### config.mk
export PLATFORM = ihp-sg13g2
export DESIGN_NAME = program_sequencer_flat
export DESIGN_NICKNAME = d
export VERILOG_FILES = /design/src/rtl/simple_proc_pkg.sv /design/src/rtl/program_sequencer_if.sv /design/src/rtl/seq_watchdog.sv /design/src/rtl/program_sequencer.sv /design/src/flat_wrapper.sv
export SDC_FILE = /design/constraint.sdc
export NUM_CORES = 1
export LEC_CHECK = 0
export BUFFER_PORTS_ARGS = -buffer_cell sg13g2_buf_2
export CORE_ASPECT_RATIO = 1.2
export CORE_MARGIN = 25
export CORE_UTILIZATION = 47
export CTS_BUF_LIST = sg13g2_buf_8
export CTS_CLUSTER_DIAMETER = 200
export DETAILED_ROUTE_END_ITERATION = 16
export PLACE_DENSITY = 0.8
export SLEW_MARGIN = 30
export SYNTH_ARGS = -nofsm -noshare
export SYNTH_HDL_FRONTEND = slang
export SYNTH_SLANG_ARGS = --single-unit
### constraint.sdc
create_clock -name clk -period 2.4 [get_ports clk]
set_clock_uncertainty 0.05 [all_clocks]
set_input_delay 0.24 -clock clk [delete_from_list [all_inputs] [get_ports clk]]
set_output_delay 0.24 -clock clk [all_outputs]
set_load 0.02 [all_outputs]
### src/rtl/simple_proc_pkg.sv
// Shared definitions for the simple processor and its program sequencer:
// opcode and sequencer-state encodings, instruction field positions and
// small decode helpers.
package simple_proc_pkg;

    typedef enum logic [2:0] {
        OP_MV  = 3'b000,
        OP_MVI = 3'b001,
        OP_ADD = 3'b010,
        OP_SUB = 3'b011
    } opcode_t;

    typedef enum logic [2:0] {
        IDLE = 3'd0,
        RD_I = 3'd1,
        LOAD = 3'd2,
        GO   = 3'd3,
        EXEC = 3'd4,
        HALT = 3'd5,
        ERR  = 3'd6
    } seq_state_t;

    // Instruction word layout: IR[8:6] opcode, IR[5:3] RX, IR[2:0] RY.
    localparam int OPC_HI = 8;
    localparam int OPC_LO = 6;
    localparam int RX_HI  = 5;
    localparam int RX_LO  = 3;
    localparam int RY_HI  = 2;
    localparam int RY_LO  = 0;

    // Only the four opcodes with a clear top bit exist.
    function automatic logic opc_is_legal(input logic [2:0] opc);
        return (opc[2] == 1'b0);
    endfunction

    // mvi is the only instruction followed by an immediate word.
    function automatic logic opc_is_mvi(input logic [2:0] opc);
        return (opc == OP_MVI);
    endfunction

endpackage

### src/rtl/program_sequencer_if.sv
// ROM read port plus processor Din/run/Done handshake between the
// program sequencer (master) and the ROM/processor side (slave).
interface program_sequencer_if #(
    parameter int ADDR_W = 5,
    parameter int DATA_W = 9
) ();
    logic [ADDR_W-1:0] mem_addr;
    logic [DATA_W-1:0] mem_data;
    logic [DATA_W-1:0] din;
    logic              run;
    logic              done;

    modport master (
        output mem_addr,
        output din,
        output run,
        input  mem_data,
        input  done
    );

    modport slave (
        input  mem_addr,
        input  din,
        input  run,
        output mem_data,
        output done
    );
endinterface

### src/rtl/seq_watchdog.sv
// Cycle counter bounding how long the sequencer waits for Done.
// Cleared outside EXEC, counts each EXEC cycle from 0, and flags expiry
// when the count reaches TIMEOUT. It saturates so it can never wrap back
// into a "not expired" value.
module seq_watchdog #(
    parameter int  TIMEOUT = 15,
    localparam int CW      = $clog2(TIMEOUT + 1)
) (
    input  logic clk,
    input  logic rst,
    input  logic clear,
    input  logic enable,
    output logic expired
);
    logic [CW-1:0] cnt_r;

    // Count enabled cycles, holding at TIMEOUT.
    always_ff @(posedge clk) begin
        if (rst) begin
            cnt_r <= '0;
        end else if (clear) begin
            cnt_r <= '0;
        end else if (enable && (cnt_r != CW'(TIMEOUT))) begin
            cnt_r <= cnt_r + CW'(1);
        end else begin
            cnt_r <= cnt_r;
        end
    end

    assign expired = (cnt_r == CW'(TIMEOUT));
endmodule

### src/rtl/program_sequencer.sv
// Program sequencer: fetches instructions (and mvi immediates) from a
// synchronous ROM, presents them on the processor Din bus, pulses run,
// waits for Done and advances the PC. Stops on halt request, end of
// program, illegal opcode or watchdog timeout.
import simple_proc_pkg::*;

module program_sequencer #(
    parameter int ADDR_W    = 5,
    parameter int DATA_W    = 9,
    parameter int LAST_ADDR = 31,
    parameter int TIMEOUT   = 15
) (
    input  logic                      clk,
    input  logic                      rst,
    input  logic                      start,
    input  logic                      halt_req,
    program_sequencer_if.master       bus,
    output logic [ADDR_W-1:0]         pc,
    output logic [15:0]               instr_cnt,
    output logic                      busy,
    output logic                      halted,
    output logic                      err
);
    // PC arithmetic is one bit wider so running past LAST_ADDR is seen
    // as end of program instead of wrapping to 0.
    localparam int PW = ADDR_W + 1;

    seq_state_t        state_r, state_s;
    logic [ADDR_W-1:0] pc_r, pc_s;
    logic [ADDR_W-1:0] mem_addr_r, mem_addr_s;
    logic [DATA_W-1:0] din_r, din_s;
    logic [DATA_W-1:0] instr_q_r, instr_q_s;
    logic [DATA_W-1:0] imm_q_r, imm_q_s;
    logic [15:0]       cnt_r, cnt_s;
    logic              run_r, run_s;
    logic              busy_r, busy_s;
    logic              halted_r, halted_s;
    logic              err_r, err_s;

    logic [2:0]        ld_opc_s;
    logic              q_is_mvi_s;
    logic [PW-1:0]     pc_plus1_s;
    logic [PW-1:0]     pc_sum_s;
    logic              wdog_expired_s;

    assign ld_opc_s   = bus.mem_data[OPC_HI:OPC_LO];
    assign q_is_mvi_s = opc_is_mvi(instr_q_r[OPC_HI:OPC_LO]);
    assign pc_plus1_s = {1'b0, pc_r} + PW'(1);
    assign pc_sum_s   = {1'b0, pc_r} + (q_is_mvi_s ? PW'(2) : PW'(1));

    seq_watchdog #(.TIMEOUT(TIMEOUT)) u_wdog (
        .clk     (clk),
        .rst     (rst),
        .clear   (state_r != EXEC),
        .enable  (state_r == EXEC),
        .expired (wdog_expired_s)
    );

    // Next-state and next-output logic; all outputs are registered from here.
    always_comb begin
        state_s   = state_r;
        pc_s      = pc_r;
        mem_addr_s = mem_addr_r;
        din_s     = din_r;
        instr_q_s = instr_q_r;
        imm_q_s   = imm_q_r;
        cnt_s     = cnt_r;
        case (state_r)
            IDLE, HALT: begin
                if (start) begin
                    pc_s       = '0;
                    cnt_s      = 16'd0;
                    mem_addr_s = '0;
                    state_s    = RD_I;
                end else begin
                    state_s = state_r;
                end
            end
            RD_I: begin
                // Prefetch the word after the instruction: the mvi immediate.
                mem_addr_s = pc_plus1_s[ADDR_W-1:0];
                state_s    = LOAD;
            end
            LOAD: begin
                instr_q_s = bus.mem_data;
                if (!opc_is_legal(ld_opc_s)) begin
                    state_s = ERR;
                end else if (opc_is_mvi(ld_opc_s) && (pc_r == ADDR_W'(LAST_ADDR))) begin
                    state_s = ERR;
                end else begin
                    din_s   = bus.mem_data;
                    state_s = GO;
                end
            end
            GO: begin
                imm_q_s = bus.mem_data;
                din_s   = q_is_mvi_s ? bus.mem_data : instr_q_r;
                state_s = EXEC;
            end
            EXEC: begin
                if (bus.done) begin
                    // Past the top of the address space pc sticks at all-ones.
                    pc_s  = pc_sum_s[ADDR_W] ? '1 : pc_sum_s[ADDR_W-1:0];
                    cnt_s = (cnt_r == 16'hFFFF) ? cnt_r : (cnt_r + 16'd1);
                    if (halt_req || (pc_sum_s > PW'(LAST_ADDR))) begin
                        state_s = HALT;
                    end else begin
                        mem_addr_s = pc_sum_s[ADDR_W-1:0];
                        state_s    = RD_I;
                    end
                end else if (wdog_expired_s) begin
                    state_s = ERR;
                end else begin
                    state_s = EXEC;
                end
            end
            ERR: begin
                state_s = ERR;
            end
            default: begin
                state_s = IDLE;
            end
        endcase
        run_s    = (state_s == GO);
        busy_s   = (state_s == RD_I) || (state_s == LOAD) ||
                   (state_s == GO)   || (state_s == EXEC);
        halted_s = (state_s == HALT);
        err_s    = (state_s == ERR);
    end

    // State and output registers with synchronous reset.
    always_ff @(posedge clk) begin
        if (rst) begin
            state_r    <= IDLE;
            pc_r       <= '0;
            mem_addr_r <= '0;
            din_r      <= '0;
            instr_q_r  <= '0;
            imm_q_r    <= '0;
            cnt_r      <= 16'd0;
            run_r      <= 1'b0;
            busy_r     <= 1'b0;
            halted_r   <= 1'b0;
            err_r      <= 1'b0;
        end else begin
            state_r    <= state_s;
            pc_r       <= pc_s;
            mem_addr_r <= mem_addr_s;
            din_r      <= din_s;
            instr_q_r  <= instr_q_s;
            imm_q_r    <= imm_q_s;
            cnt_r      <= cnt_s;
            run_r      <= run_s;
            busy_r     <= busy_s;
            halted_r   <= halted_s;
            err_r      <= err_s;
        end
    end

    // In LOAD the ROM word goes straight to Din so the processor IR can load it.
    assign bus.din      = (state_r == LOAD) ? bus.mem_data : din_r;
    assign bus.mem_addr = mem_addr_r;
    assign bus.run      = run_r;
    assign pc           = pc_r;
    assign instr_cnt    = cnt_r;
    assign busy         = busy_r;
    assign halted       = halted_r;
    assign err          = err_r;
endmodule

### src/flat_wrapper.sv
// flat-port wrapper written by rule: the top's interface ports become plain ports
module program_sequencer_flat 
#(
    parameter int ADDR_W    = 5,
    parameter int DATA_W    = 9,
    parameter int LAST_ADDR = 31,
    parameter int TIMEOUT   = 15
)
  (clk, rst, start, halt_req, pc, instr_cnt, busy, halted, err, bus_mem_addr, bus_din, bus_run, bus_mem_data, bus_done);
  program_sequencer_if #(.ADDR_W(ADDR_W), .DATA_W(DATA_W)) bus_i ();
  input  logic clk;
  input  logic rst;
  input  logic start;
  input  logic halt_req;
  output logic [ADDR_W-1:0] pc;
  output logic [15:0] instr_cnt;
  output logic busy;
  output logic halted;
  output logic err;
  output wire logic [$bits(bus_i.mem_addr)-1:0] bus_mem_addr;
  output wire logic [$bits(bus_i.din)-1:0] bus_din;
  output wire logic [$bits(bus_i.run)-1:0] bus_run;
  input wire logic [$bits(bus_i.mem_data)-1:0] bus_mem_data;
  input wire logic [$bits(bus_i.done)-1:0] bus_done;
  assign bus_mem_addr = bus_i.mem_addr;
  assign bus_din = bus_i.din;
  assign bus_run = bus_i.run;
  assign bus_i.mem_data = bus_mem_data;
  assign bus_i.done = bus_done;
  program_sequencer #(.ADDR_W(ADDR_W), .DATA_W(DATA_W), .LAST_ADDR(LAST_ADDR), .TIMEOUT(TIMEOUT)) u_core (.clk(clk), .rst(rst), .start(start), .halt_req(halt_req), .bus(bus_i), .pc(pc), .instr_cnt(instr_cnt), .busy(busy), .halted(halted), .err(err));
endmodule
==> impl_metrics.toml, run 1 <==
[outcome]
status = "finished clean"

[route]
drtPass1Iterations = 4
ant_nets = 0
wl_per_cell_um = 22.22
drt_iter0_drc = 157
wl_metal3_um = 4654
via_count = 2838
wl_metal2_um = 6120
wl_metal4_um = 181
wirelength_um = 10960
drc = 0
top_layer_used = "Metal4"
via_per_inst = 5.757

[logic_synthesis]
synthTopCellsByArea = "dfrbpq_1 48%, a21oi_1 8.3%, o21ai_1 6.5%, nor2_1 5.6%, nand2_1 4.9%"
synth_warnings = 1
ys_seq_area_frac = 0.4817
synth_ff_type = "dfrbpq_1"
ys_ff_latch = 55
synth_top_area_share = 0.4817
mappedNetlistArea_mm2 = 0.005594
yosysTopAreaCell = "dfrbpq_1"
synth.distinct_cells = 30
synth_cells = 374
syn_avg_cell_area_um2 = 14.96

[placement]
dp_hpwl_um = 8681
port_buffers = 52
gp_congestion = 0.5035
dpl-instance-area_mm2 = 0.006436

[pwr]
leakagePower_nw = 332.6
p_int_w = 0.001687
power.total_w = 0.002135
p_per_area_mw_per_mm2 = 320.9
clkPwrFrac = 0.233
combPwrFrac = 0.144
sequentialPowerShare = 0.623
p_sw_w = 0.0004477
peakVddDrop_v = 0.002686
p_sw_frac = 0.2097

[global_routing]
grt_pass1_vias = 2769
grt_max_degree = 9
antenna_found_initial = 0
overflow = 0
grt_pass1_wl_um = 17360
grt_use_total = 0.06069

[finish]
final_cell_mix = "55 x dfrbpq_1, 55 x tiehi, 52 x buf_2"
final.fill_count = 654
nets = 508
drive_above_1_share = 0.1420
seq_area_mm2 = 0.002694
stdcell_area_mm2 = 0.006653
multi_input_area_mm2 = 0.002596
n_antenna_cell = 0
syn_to_final_growth_pct = 18.94

[min_path]
hold_class = "in -> reg"
hold_end = "u_core.instr_q_r[0]"
worst_hold_path.num_cells = 3
holdCritStartpoint = "bus_mem_data[0]"

[cts]
cts_resized = 0
clkTransAtPathRegs_ns = 0.03
root_buffer = "buf_8"
clock_sinks = 55
clock_latency_ns = 0.18
numCtsBuffers = 9
cts_tree = "done"
cts-hold-fix-buffers = 0
cts_setup_buffers = 0
cts_buffer_depth = 2
htree_levels = 3

[critical_path]
worstRegToRegCells = 7
path_max_fanout = 8
crit_path_end_kind = "flop"
timing.rr.start = "u_core.instr_cnt[0]"
cp_data_arrival_time_ns = 1.81
cp.required_ns = 2.40
rrSetupSlack_ns = 0.59
crit_type = "reg -> reg"
critPathLaunchType = "flop"
timing.rr.end = "u_core.instr_cnt[6]"

[sta]
worst_pin_slew_ns = 0.4950
relSlewSlack = 0.8026
drv_fanout = 0
finalHoldViolations = 0
slew_viol_final = 0
tns_ns = 0
setup_viol = 0
period_share = 0.7552
fmax_ghz = 0.5518
holdWs_ns = 0.2120
grt_setup_unrepaired = "false"
post-route-min-period_ns = 1.812

[floorplan]
die_x_um = 149.6
start_util = 0.4828
nWellTaps = 0
ios = 53
die-height_um = 169.5
core_mm2 = 0.01159
rows = 31
dieArea_mm2 = 0.02536

[run]
drv_cap = 0
==> Yosys cell counts (9+ instances only) <==
cell type   n
nand2b_1   10
o21ai_1    40
and2_1     12
nand3_1    13
a21oi_1    51
nor3_1     17
buf_1      14
inv_1      21
dfrbpq_1   55
nor2_1     43
nand2_1    38
mux2_1      9
==> worst max-delay path, stage by stage, from the launching register on <==
cell and delay (ns):
dfrbpq_1 0.24, and2_1 0.20, and4_2 0.25, nand3_1 0.13
o21ai_1 0.35, buf_1 0.28, o21ai_1 0.11, a21oi_1 0.07
==> registers in the layout (all words and copies together), names as in the netlist <==
name	cells
u_core.bus.mem_addr	5
u_core.bus.run	1
u_core.busy	1
u_core.din_r	9
u_core.err	1
u_core.halted	1
u_core.instr_cnt	16
u_core.instr_q_r	9
u_core.pc	5
u_core.state_r	3
u_core.u_wdog.cnt_r	4
==> logic make-up after synthesis <==
group                  Yosys count  synth area share
muxes                            9           0.02919
buffers and inverters           40           0.05287
and+or+nand+nor                169            0.2663
other                            1          0.001297
AOI/OAI and AO/OA              100            0.1687
DFF                             55            0.4817
==> area by class of cell <==
| class | instances | share of cell area |
|---|---|---|
| Inverter | 21 | 0.01718 |
| Clock inverter | 1 | 0.0008181 |
| Sequential cell | 55 | 0.4050 |
| Tie cell | 55 | 0.05999 |
| Clock buffer | 9 | 0.03191 |
| Timing Repair Buffer | 74 | 0.09490 |
| Multi-Input combinational cell | 278 | 0.3902 |
==> per-stage QoR <==
| step | instances | setup WS, ns | util |
|---|---|---|---|
| 2_1_floorplan | 428 | 0.9504 | - |
| 3_3_place_gp | 483 | 0.7179 | 0.5554 |
| 3_5_place_dp | 483 | 0.6344 | 0.5554 |
| 4_1_cts | 493 | 0.6240 | 0.5742 |
| 5_1_grt | 493 | 0.4461 | 0.5742 |
| 6_report | 493 | 0.5876 | 0.5742 |
==> how the worst max path moves through the flow <==
| stage | from | to | slack, ns |
|---|---|---|---|
| after floorplan | u_core.instr_cnt[0] | u_core.instr_cnt[13] | 0.95 |
| after global placement | u_core.instr_cnt[5] | u_core.instr_cnt[6] | 0.72 |
| after detailed placement | u_core.instr_cnt[5] | u_core.instr_cnt[6] | 0.63 |
| after CTS | u_core.instr_cnt[0] | u_core.instr_cnt[6] | 0.62 |
| after global routing | u_core.instr_cnt[0] | u_core.instr_cnt[6] | 0.45 |
| final | u_core.instr_cnt[0] | u_core.instr_cnt[6] | 0.59 |
==> power by group through the flow <==
| stage | Sequential, W | Clock, W | Combinational, W |
|---|---|---|---|
| 5_1_grt | 0.00134 | 0.000545 | 0.000343 |
| 3_3_place_gp | 0.00134 | 0 | 0.000298 |
| 4_1_cts | 0.00133 | 0.000508 | 0.000305 |
| 3_5_place_dp | 0.00134 | 0 | 0.000304 |
| 2_1_floorplan | 0.00134 | 0 | 0.000216 |
| 6_report | 0.00133 | 0.000497 | 0.000307 |
==> per-layer routing <==
layer | track usage | vias up
Metal4 | 0 | 0
Metal2 | 0.1619 | 1278
Metal5 | 0 | -
Metal3 | 0.08887 | 45
Metal1 | - | 1515
Power figures use the tool's default switching activity.
==> inputs of run 2 (changes only) <==
--- a/config.mk
+++ b/config.mk
@@ -12,7 +12,7 @@
 export CTS_BUF_LIST = sg13g2_buf_8
 export CTS_CLUSTER_DIAMETER = 200
 export DETAILED_ROUTE_END_ITERATION = 16
-export PLACE_DENSITY = 0.8
+export PLACE_DENSITY = 0.83
 export SLEW_MARGIN = 30
 export SYNTH_ARGS = -nofsm -noshare
 export SYNTH_HDL_FRONTEND = slang
==> constraint.sdc (replaced) <==
create_clock -name clk -period 1.5 [get_ports clk]
set_clock_uncertainty 0.05 [all_clocks]
set_input_delay 0.15 -clock clk [delete_from_list [all_inputs] [get_ports clk]]
set_output_delay 0.15 -clock clk [all_outputs]
set_load 0.02 [all_outputs]
==> run 2 against run 1 <==
- register-to-register slack got worse by 0.51 ns
- sequential share of layout area is 1.4 points lower
- flip-flop and latch count is the same
- global-route usage rose by 0.072 points
- via count grew 4.4%
- power grew 62%
- non-clock buffer count rose by 24
- final cell count grew 4.9%
- first-iteration DRC count increased by 13%
- sequential power up 60%
- final area up 3.6%
- core utilization rose by 2.1 points
- critical endpoint unchanged
- highest routed layer is now Metal5
==> impl_metrics.toml, run 2 (synthesis gave the netlist of run 1 again) <==
[critical_path]
crit_type = "reg -> reg"
cp.required_ns = 1.50
critPathLaunchType = "flop"
timing.rr.start = "u_core.state_r[2]"
cpLargestDelayFamily = "simple AND/OR/NAND/NOR gates"
timing.rr.end = "u_core.instr_cnt[6]"
path_max_fanout = 8
cp_common_cell = "a21oi_1"
worstRegToRegCells = 7
cp_data_arrival_time_ns = 1.42
rrSetupSlack_ns = 0.08
crit_slowest_cell = "dfrbpq_1"
crit_chain = "nand2b_1 -> nor2_2 -> nand2_1 -> a21oi_1 -> buf_2 -> nand4_1 -> a21oi_1"
cp_slowest_stage_delay_ns = 0.26
crit_path_end_kind = "flop"
critPathBufInv = 1

[cts]
htree_levels = 3
cts_buffer_depth = 2
cts-hold-fix-buffers = 0
clkTransAtPathRegs_ns = 0.03
root_buffer = "buf_8"
cts_tree = "done"
numCtsBuffers = 9
clock_latency_ns = 0.17
clock_sinks = 55

[placement]
dp_hpwl_um = 8842
dp_slack_ns = 0.06134
port_buffers = 52
gp_congestion = 0.5238
dp.cells = 499

[pwr]
p_per_area_mw_per_mm2 = 502.0
p_sw_w = 0.0007272
peakVddDrop_v = 0.004248
clkPwrFrac = 0.229
sequentialPowerShare = 0.615
combPwrFrac = 0.156
p_int_w = 0.002732
leakagePower_nw = 323.0
p_sw_frac = 0.2102

[route]
ant_nets = 0
via_count = 2962
wl_per_cell_um = 21.88
drc = 0
wirelength_um = 11310
drtPass1Iterations = 4
drt_iter0_drc = 177
via_per_inst = 5.729

[sta]
period_share = 0.9478
relSlewSlack = 0.8544
holdWs_ns = 0.1068
drv_fanout = 0
post-route-min-period_ns = 1.422
setup_viol = 0
finalHoldViolations = 0
fmax_ghz = 0.7034
worst_pin_slew_ns = 0.3652
grt_setup_unrepaired = "true"
layout_setup_ws_ns = 0.07829
slew_viol_final = 0

[floorplan]
nWellTaps = 0
dieArea_mm2 = 0.02536
start_util = 0.4828
die_x_um = 149.6
die-height_um = 169.5
rows = 31
ios = 53
core_mm2 = 0.01159

[finish]
fin_util = 0.5949
largest_reg_flops = 16
syn_to_final_growth_pct = 23.22
n_antenna_cell = 0
fin_cells = 517
final_cell_mix = "59 x buf_2, 55 x tiehi, 54 x dfrbpq_1"
drive_above_1_share = 0.1683
nets = 532
final_common_cell = "buf_2"

[run]
drv_cap = 0

[min_path]
hold_end = "u_core.pc[4]"
holdCritStartpoint = "rst"
hold_class = "in -> reg"
worst_hold_path.num_cells = 2

[global_routing]
grt_use_total = 0.06141
overflow = 0
grt_pass1_wl_um = 17760
antenna_found_initial = 0
grt_max_degree = 9
grt_pass1_vias = 2865

[outcome]
status = "finished clean"
run 2: cell types whose count changed in the layout (fill, tap and decap cells not counted), moves of 2 or more:
cell    change
nor2_1      -2
buf_1      +13
nor2_2      +2
buf_2       +7
buf_4       +4
run 2: how the worst max path moves through the flow:
stage                        start                    to  slack [ns]  depth (start not counted)
6_report         u_core.state_r[2]   u_core.instr_cnt[6]        0.08                          7
3_3_place_gp     u_core.state_r[2]   u_core.instr_cnt[3]        0.13                          7
5_1_grt          u_core.state_r[2]   u_core.instr_cnt[3]       -0.03                          7
2_1_floorplan  u_core.instr_cnt[0]  u_core.instr_cnt[13]        0.05                          8
3_5_place_dp     u_core.state_r[2]   u_core.instr_cnt[3]        0.06                          7
4_1_cts          u_core.state_r[2]            bus_din[0]        0.03                          7
run 2: what timing repair did:
action	in CTS	in global routing
pin swaps	0	6
endpoints found under the setup margin	4	28
resized for setup	1	12
setup buffers	0	8
run 2: area by class of cell:
| type | count | area (um2) |
|---|---|---|
| Clock buffer | 9 | 212.3 |
| Tie cell | 55 | 399.2 |
| Inverter | 21 | 114.3 |
| Multi-Input combinational cell | 278 | 2618 |
| Clock inverter | 1 | 5.443 |
| Sequential cell | 55 | 2696 |
| Fill cell | 629 | 4694 |
| Timing Repair Buffer | 98 | 847.3 |
run 2: through the flow:
step / total power [W] / setup TNS (ns) / cell area [um2]
after global routing: 0.003611 / -0.05465 / 6893
after global placement: 0.002640 / 0 / 6570
final: 0.003460 / 0 / 6893
after floorplan: 0.002490 / 0 / 5986
after CTS: 0.003456 / 0 / 6789
after detailed placement: 0.002656 / 0 / 6570
run 2: power by group through the flow:
| stage | sequential (W) | clock, W | combinational (W) |
|---|---|---|---|
| 6_report | 0.00213 | 0.000793 | 0.000538 |
| 5_1_grt | 0.00213 | 0.000875 | 0.000601 |
| 4_1_cts | 0.00213 | 0.000818 | 0.000512 |
| 3_5_place_dp | 0.00215 | 0 | 0.000509 |
| 3_3_place_gp | 0.00214 | 0 | 0.000496 |
| 2_1_floorplan | 0.00215 | 0 | 0.000345 |
run 2: routing by layer:
layer,global-route usage,routed length (um)
Metal2,0.1650,6116
Metal4,0.002719,599
Metal3,0.08690,4550
Metal5,0,44
==> inputs of run 3 (changes only) <==
--- a/config.mk
+++ b/config.mk
@@ -6,13 +6,15 @@
 export NUM_CORES = 1
 export LEC_CHECK = 0
 export BUFFER_PORTS_ARGS = -buffer_cell sg13g2_buf_2
+export CELL_PAD_IN_SITES_DETAIL_PLACEMENT = 0
+export CELL_PAD_IN_SITES_GLOBAL_PLACEMENT = 1
 export CORE_ASPECT_RATIO = 1.2
 export CORE_MARGIN = 25
-export CORE_UTILIZATION = 47
+export CORE_UTILIZATION = 41
 export CTS_BUF_LIST = sg13g2_buf_8
 export CTS_CLUSTER_DIAMETER = 200
 export DETAILED_ROUTE_END_ITERATION = 16
-export PLACE_DENSITY = 0.83
+export PLACE_DENSITY = 0.9
 export SLEW_MARGIN = 30
 export SYNTH_ARGS = -nofsm -noshare
 export SYNTH_HDL_FRONTEND = slang
==> run 3 against run 2 <==
- sequential power is essentially flat
- fmax rose by 3.3%
- core utilization is 7.9 points lower
- clock-buffer cell count unchanged
- final cell count decreased by 0.97%
- via count decreased by 3.7%
- register-to-register slack improved by 0.05 ns
- final area fell by 0.87%
- highest routed layer is now Metal4
- clock power is 1% lower
- worst setup slack improved by 0.046 ns
==> impl_metrics.toml, run 3 (synthesis gave the netlist of run 1 again) <==
[floorplan]
rows = 33
die_x_um = 156.6
nWellTaps = 0
start_util = 0.4227
die-height_um = 178.0
ios = 53
core_mm2 = 0.01323
dieArea_mm2 = 0.02787

[global_routing]
overflow = 0
grt_use_metal4 = 0
grt_max_degree = 9
use_metal3 = 0.08880
grt_pass1_vias = 2924
grt_use_total = 0.05617
antenna_found_initial = 0
busiest_layer = "Metal2"
use_metal2 = 0.1416
grt_pass1_wl_um = 18010

[placement]
dp_hpwl_um = 8987
dpl-instance-area_mm2 = 0.006572
dp_slack_ns = 0.03138
port_buffers = 52
gp_congestion = 0.5077

[sta]
drv_fanout = 0
tns_ns = 0
setup_viol = 0
grt_setup_unrepaired = "false"
post-route-min-period_ns = 1.376
worst_pin_slew_ns = 0.2842
layout_setup_ws_ns = 0.1242
finalHoldViolations = 0
relSlewSlack = 0.8866
fmax_ghz = 0.7269
period_share = 0.9172
slew_viol_final = 0

[cts]
htree_levels = 3
root_buffer = "buf_8"
clkTransAtPathRegs_ns = 0.03
clock_latency_ns = 0.17
cts_tree = "done"
clock_sinks = 55
cts_buffer_depth = 2
numCtsBuffers = 9

[critical_path]
timing.rr.start = "u_core.instr_cnt[3]"
startpoint = "u_core.instr_cnt[3]"
cp.required_ns = 1.50
critPathLaunchType = "flop"
worstRegToRegCells = 8
path_max_fanout = 5
crit_path_end_kind = "flop"
crit_type = "reg -> reg"
timing.rr.end = "u_core.instr_cnt[12]"
crit_slowest_cell = "and4_2"
rrSetupSlack_ns = 0.12
cp_data_arrival_time_ns = 1.37
cp_slowest_stage_delay_ns = 0.22
crit_chain = "and4_1 -> and4_2 -> nand3_1 -> o21ai_1 -> buf_2 -> buf_2 -> o21ai_1 -> a21oi_1"

[finish]
final_cell_mix = "59 x buf_2, 55 x tiehi, 54 x dfrbpq_1"
syn_to_final_growth_pct = 22.15
largest_reg_flops = 16
final_common_cell = "buf_2"
fin_util = 0.5164
n_antenna_cell = 0
final.fill_count = 790
drive_above_1_share = 0.1621
stdcell_area_mm2 = 0.006833
seq_area_mm2 = 0.002696
multi_input_area_mm2 = 0.002609
nets = 527

[route]
ant_nets = 0
via_per_inst = 5.570
drt_iter0_drc = 153
via_count = 2852
wirelength_um = 11120
wl_per_cell_um = 21.72
drtPass1Iterations = 4
drc = 0

[min_path]
holdCritStartpoint = "rst"
worst_hold_path.num_cells = 2
hold_class = "in -> reg"
hold_end = "u_core.instr_cnt[10]"

[pwr]
sequentialPowerShare = 0.619
leakagePower_nw = 423.5
combPwrFrac = 0.152
peakVddDrop_v = 0.006683
p_int_w = 0.002728
p_sw_frac = 0.2064
clkPwrFrac = 0.228
power.total_w = 0.003438
p_sw_w = 0.0007096
p_per_area_mw_per_mm2 = 503.2

[outcome]
status = "finished clean"

[run]
drv_cap = 0
run 3: cell count changes in the layout (fill, tap and decap cells not counted), sizes merged:
cell,previous run,this run
buf,107,102
run 3: worst max-delay path by stage:
| stage | depth (start not counted) | endpoint | slack (ns) |
|---|---|---|---|
| after floorplan | 8 | u_core.instr_cnt[13] | 0.05 |
| after global placement | 7 | u_core.instr_cnt[12] | 0.07 |
| after detailed placement | 7 | u_core.instr_cnt[0] | 0.03 |
| after CTS | 7 | u_core.instr_cnt[0] | 0.01 |
| after global routing | 6 | u_core.bus.mem_addr[2] | 0.0008 |
| final | 8 | u_core.instr_cnt[12] | 0.12 |
run 3: timing repair:
| item | CTS | global route |
|---|---|---|
| pin swaps | 0 | 3 |
| setup endpoints to repair | 6 | 26 |
| setup buffers | 0 | 3 |
| hold buffers | 0 | 0 |
| gates resized for setup | 1 | 4 |
run 3: worst max-delay path: cells and delay by family (launching register included):
kind / cells / cell delay, ns
AND/OR/NAND/NOR: 3 / 0.51
buffers and inverters: 2 / 0.22
flip-flops: 1 / 0.21
AO/OA/AOI/OAI: 3 / 0.25
run 3: power by group through the flow:
stage          sequential, W  clock (W)  combinational [W]
2_1_floorplan        0.00215          0           0.000345
3_3_place_gp         0.00215          0           0.000507
5_1_grt              0.00214   0.000870           0.000593
6_report             0.00213   0.000785           0.000523
4_1_cts              0.00213   0.000818           0.000515
3_5_place_dp         0.00215          0           0.000512
run 3: layout make-up:
class	count	share of cell area
tie cells	55	0.05842
flip-flops and latches	55	0.3946
repair buffers	93	0.1166
clock buffers	9	0.03107
clock inverters	1	0.0007966
multi-input cells	278	0.3818
inverters	21	0.01673
run 3: metal layers:
| metal | vias to the layer above | wire (um) |
|---|---|---|
| Metal5 | - | 0 |
| Metal4 | 0 | 278 |
| Metal3 | 60 | 4927 |
| Metal2 | 1242 | 5915 |
| Metal1 | 1550 | - |
run 3: through the flow:
stage	cells	hold slack (ns)
global route	512	0.07534
global placement	499	0.2359
CTS	509	0.07505
finish	512	0.08580
detailed placement	499	0.2411
floorplan	428	0.2196
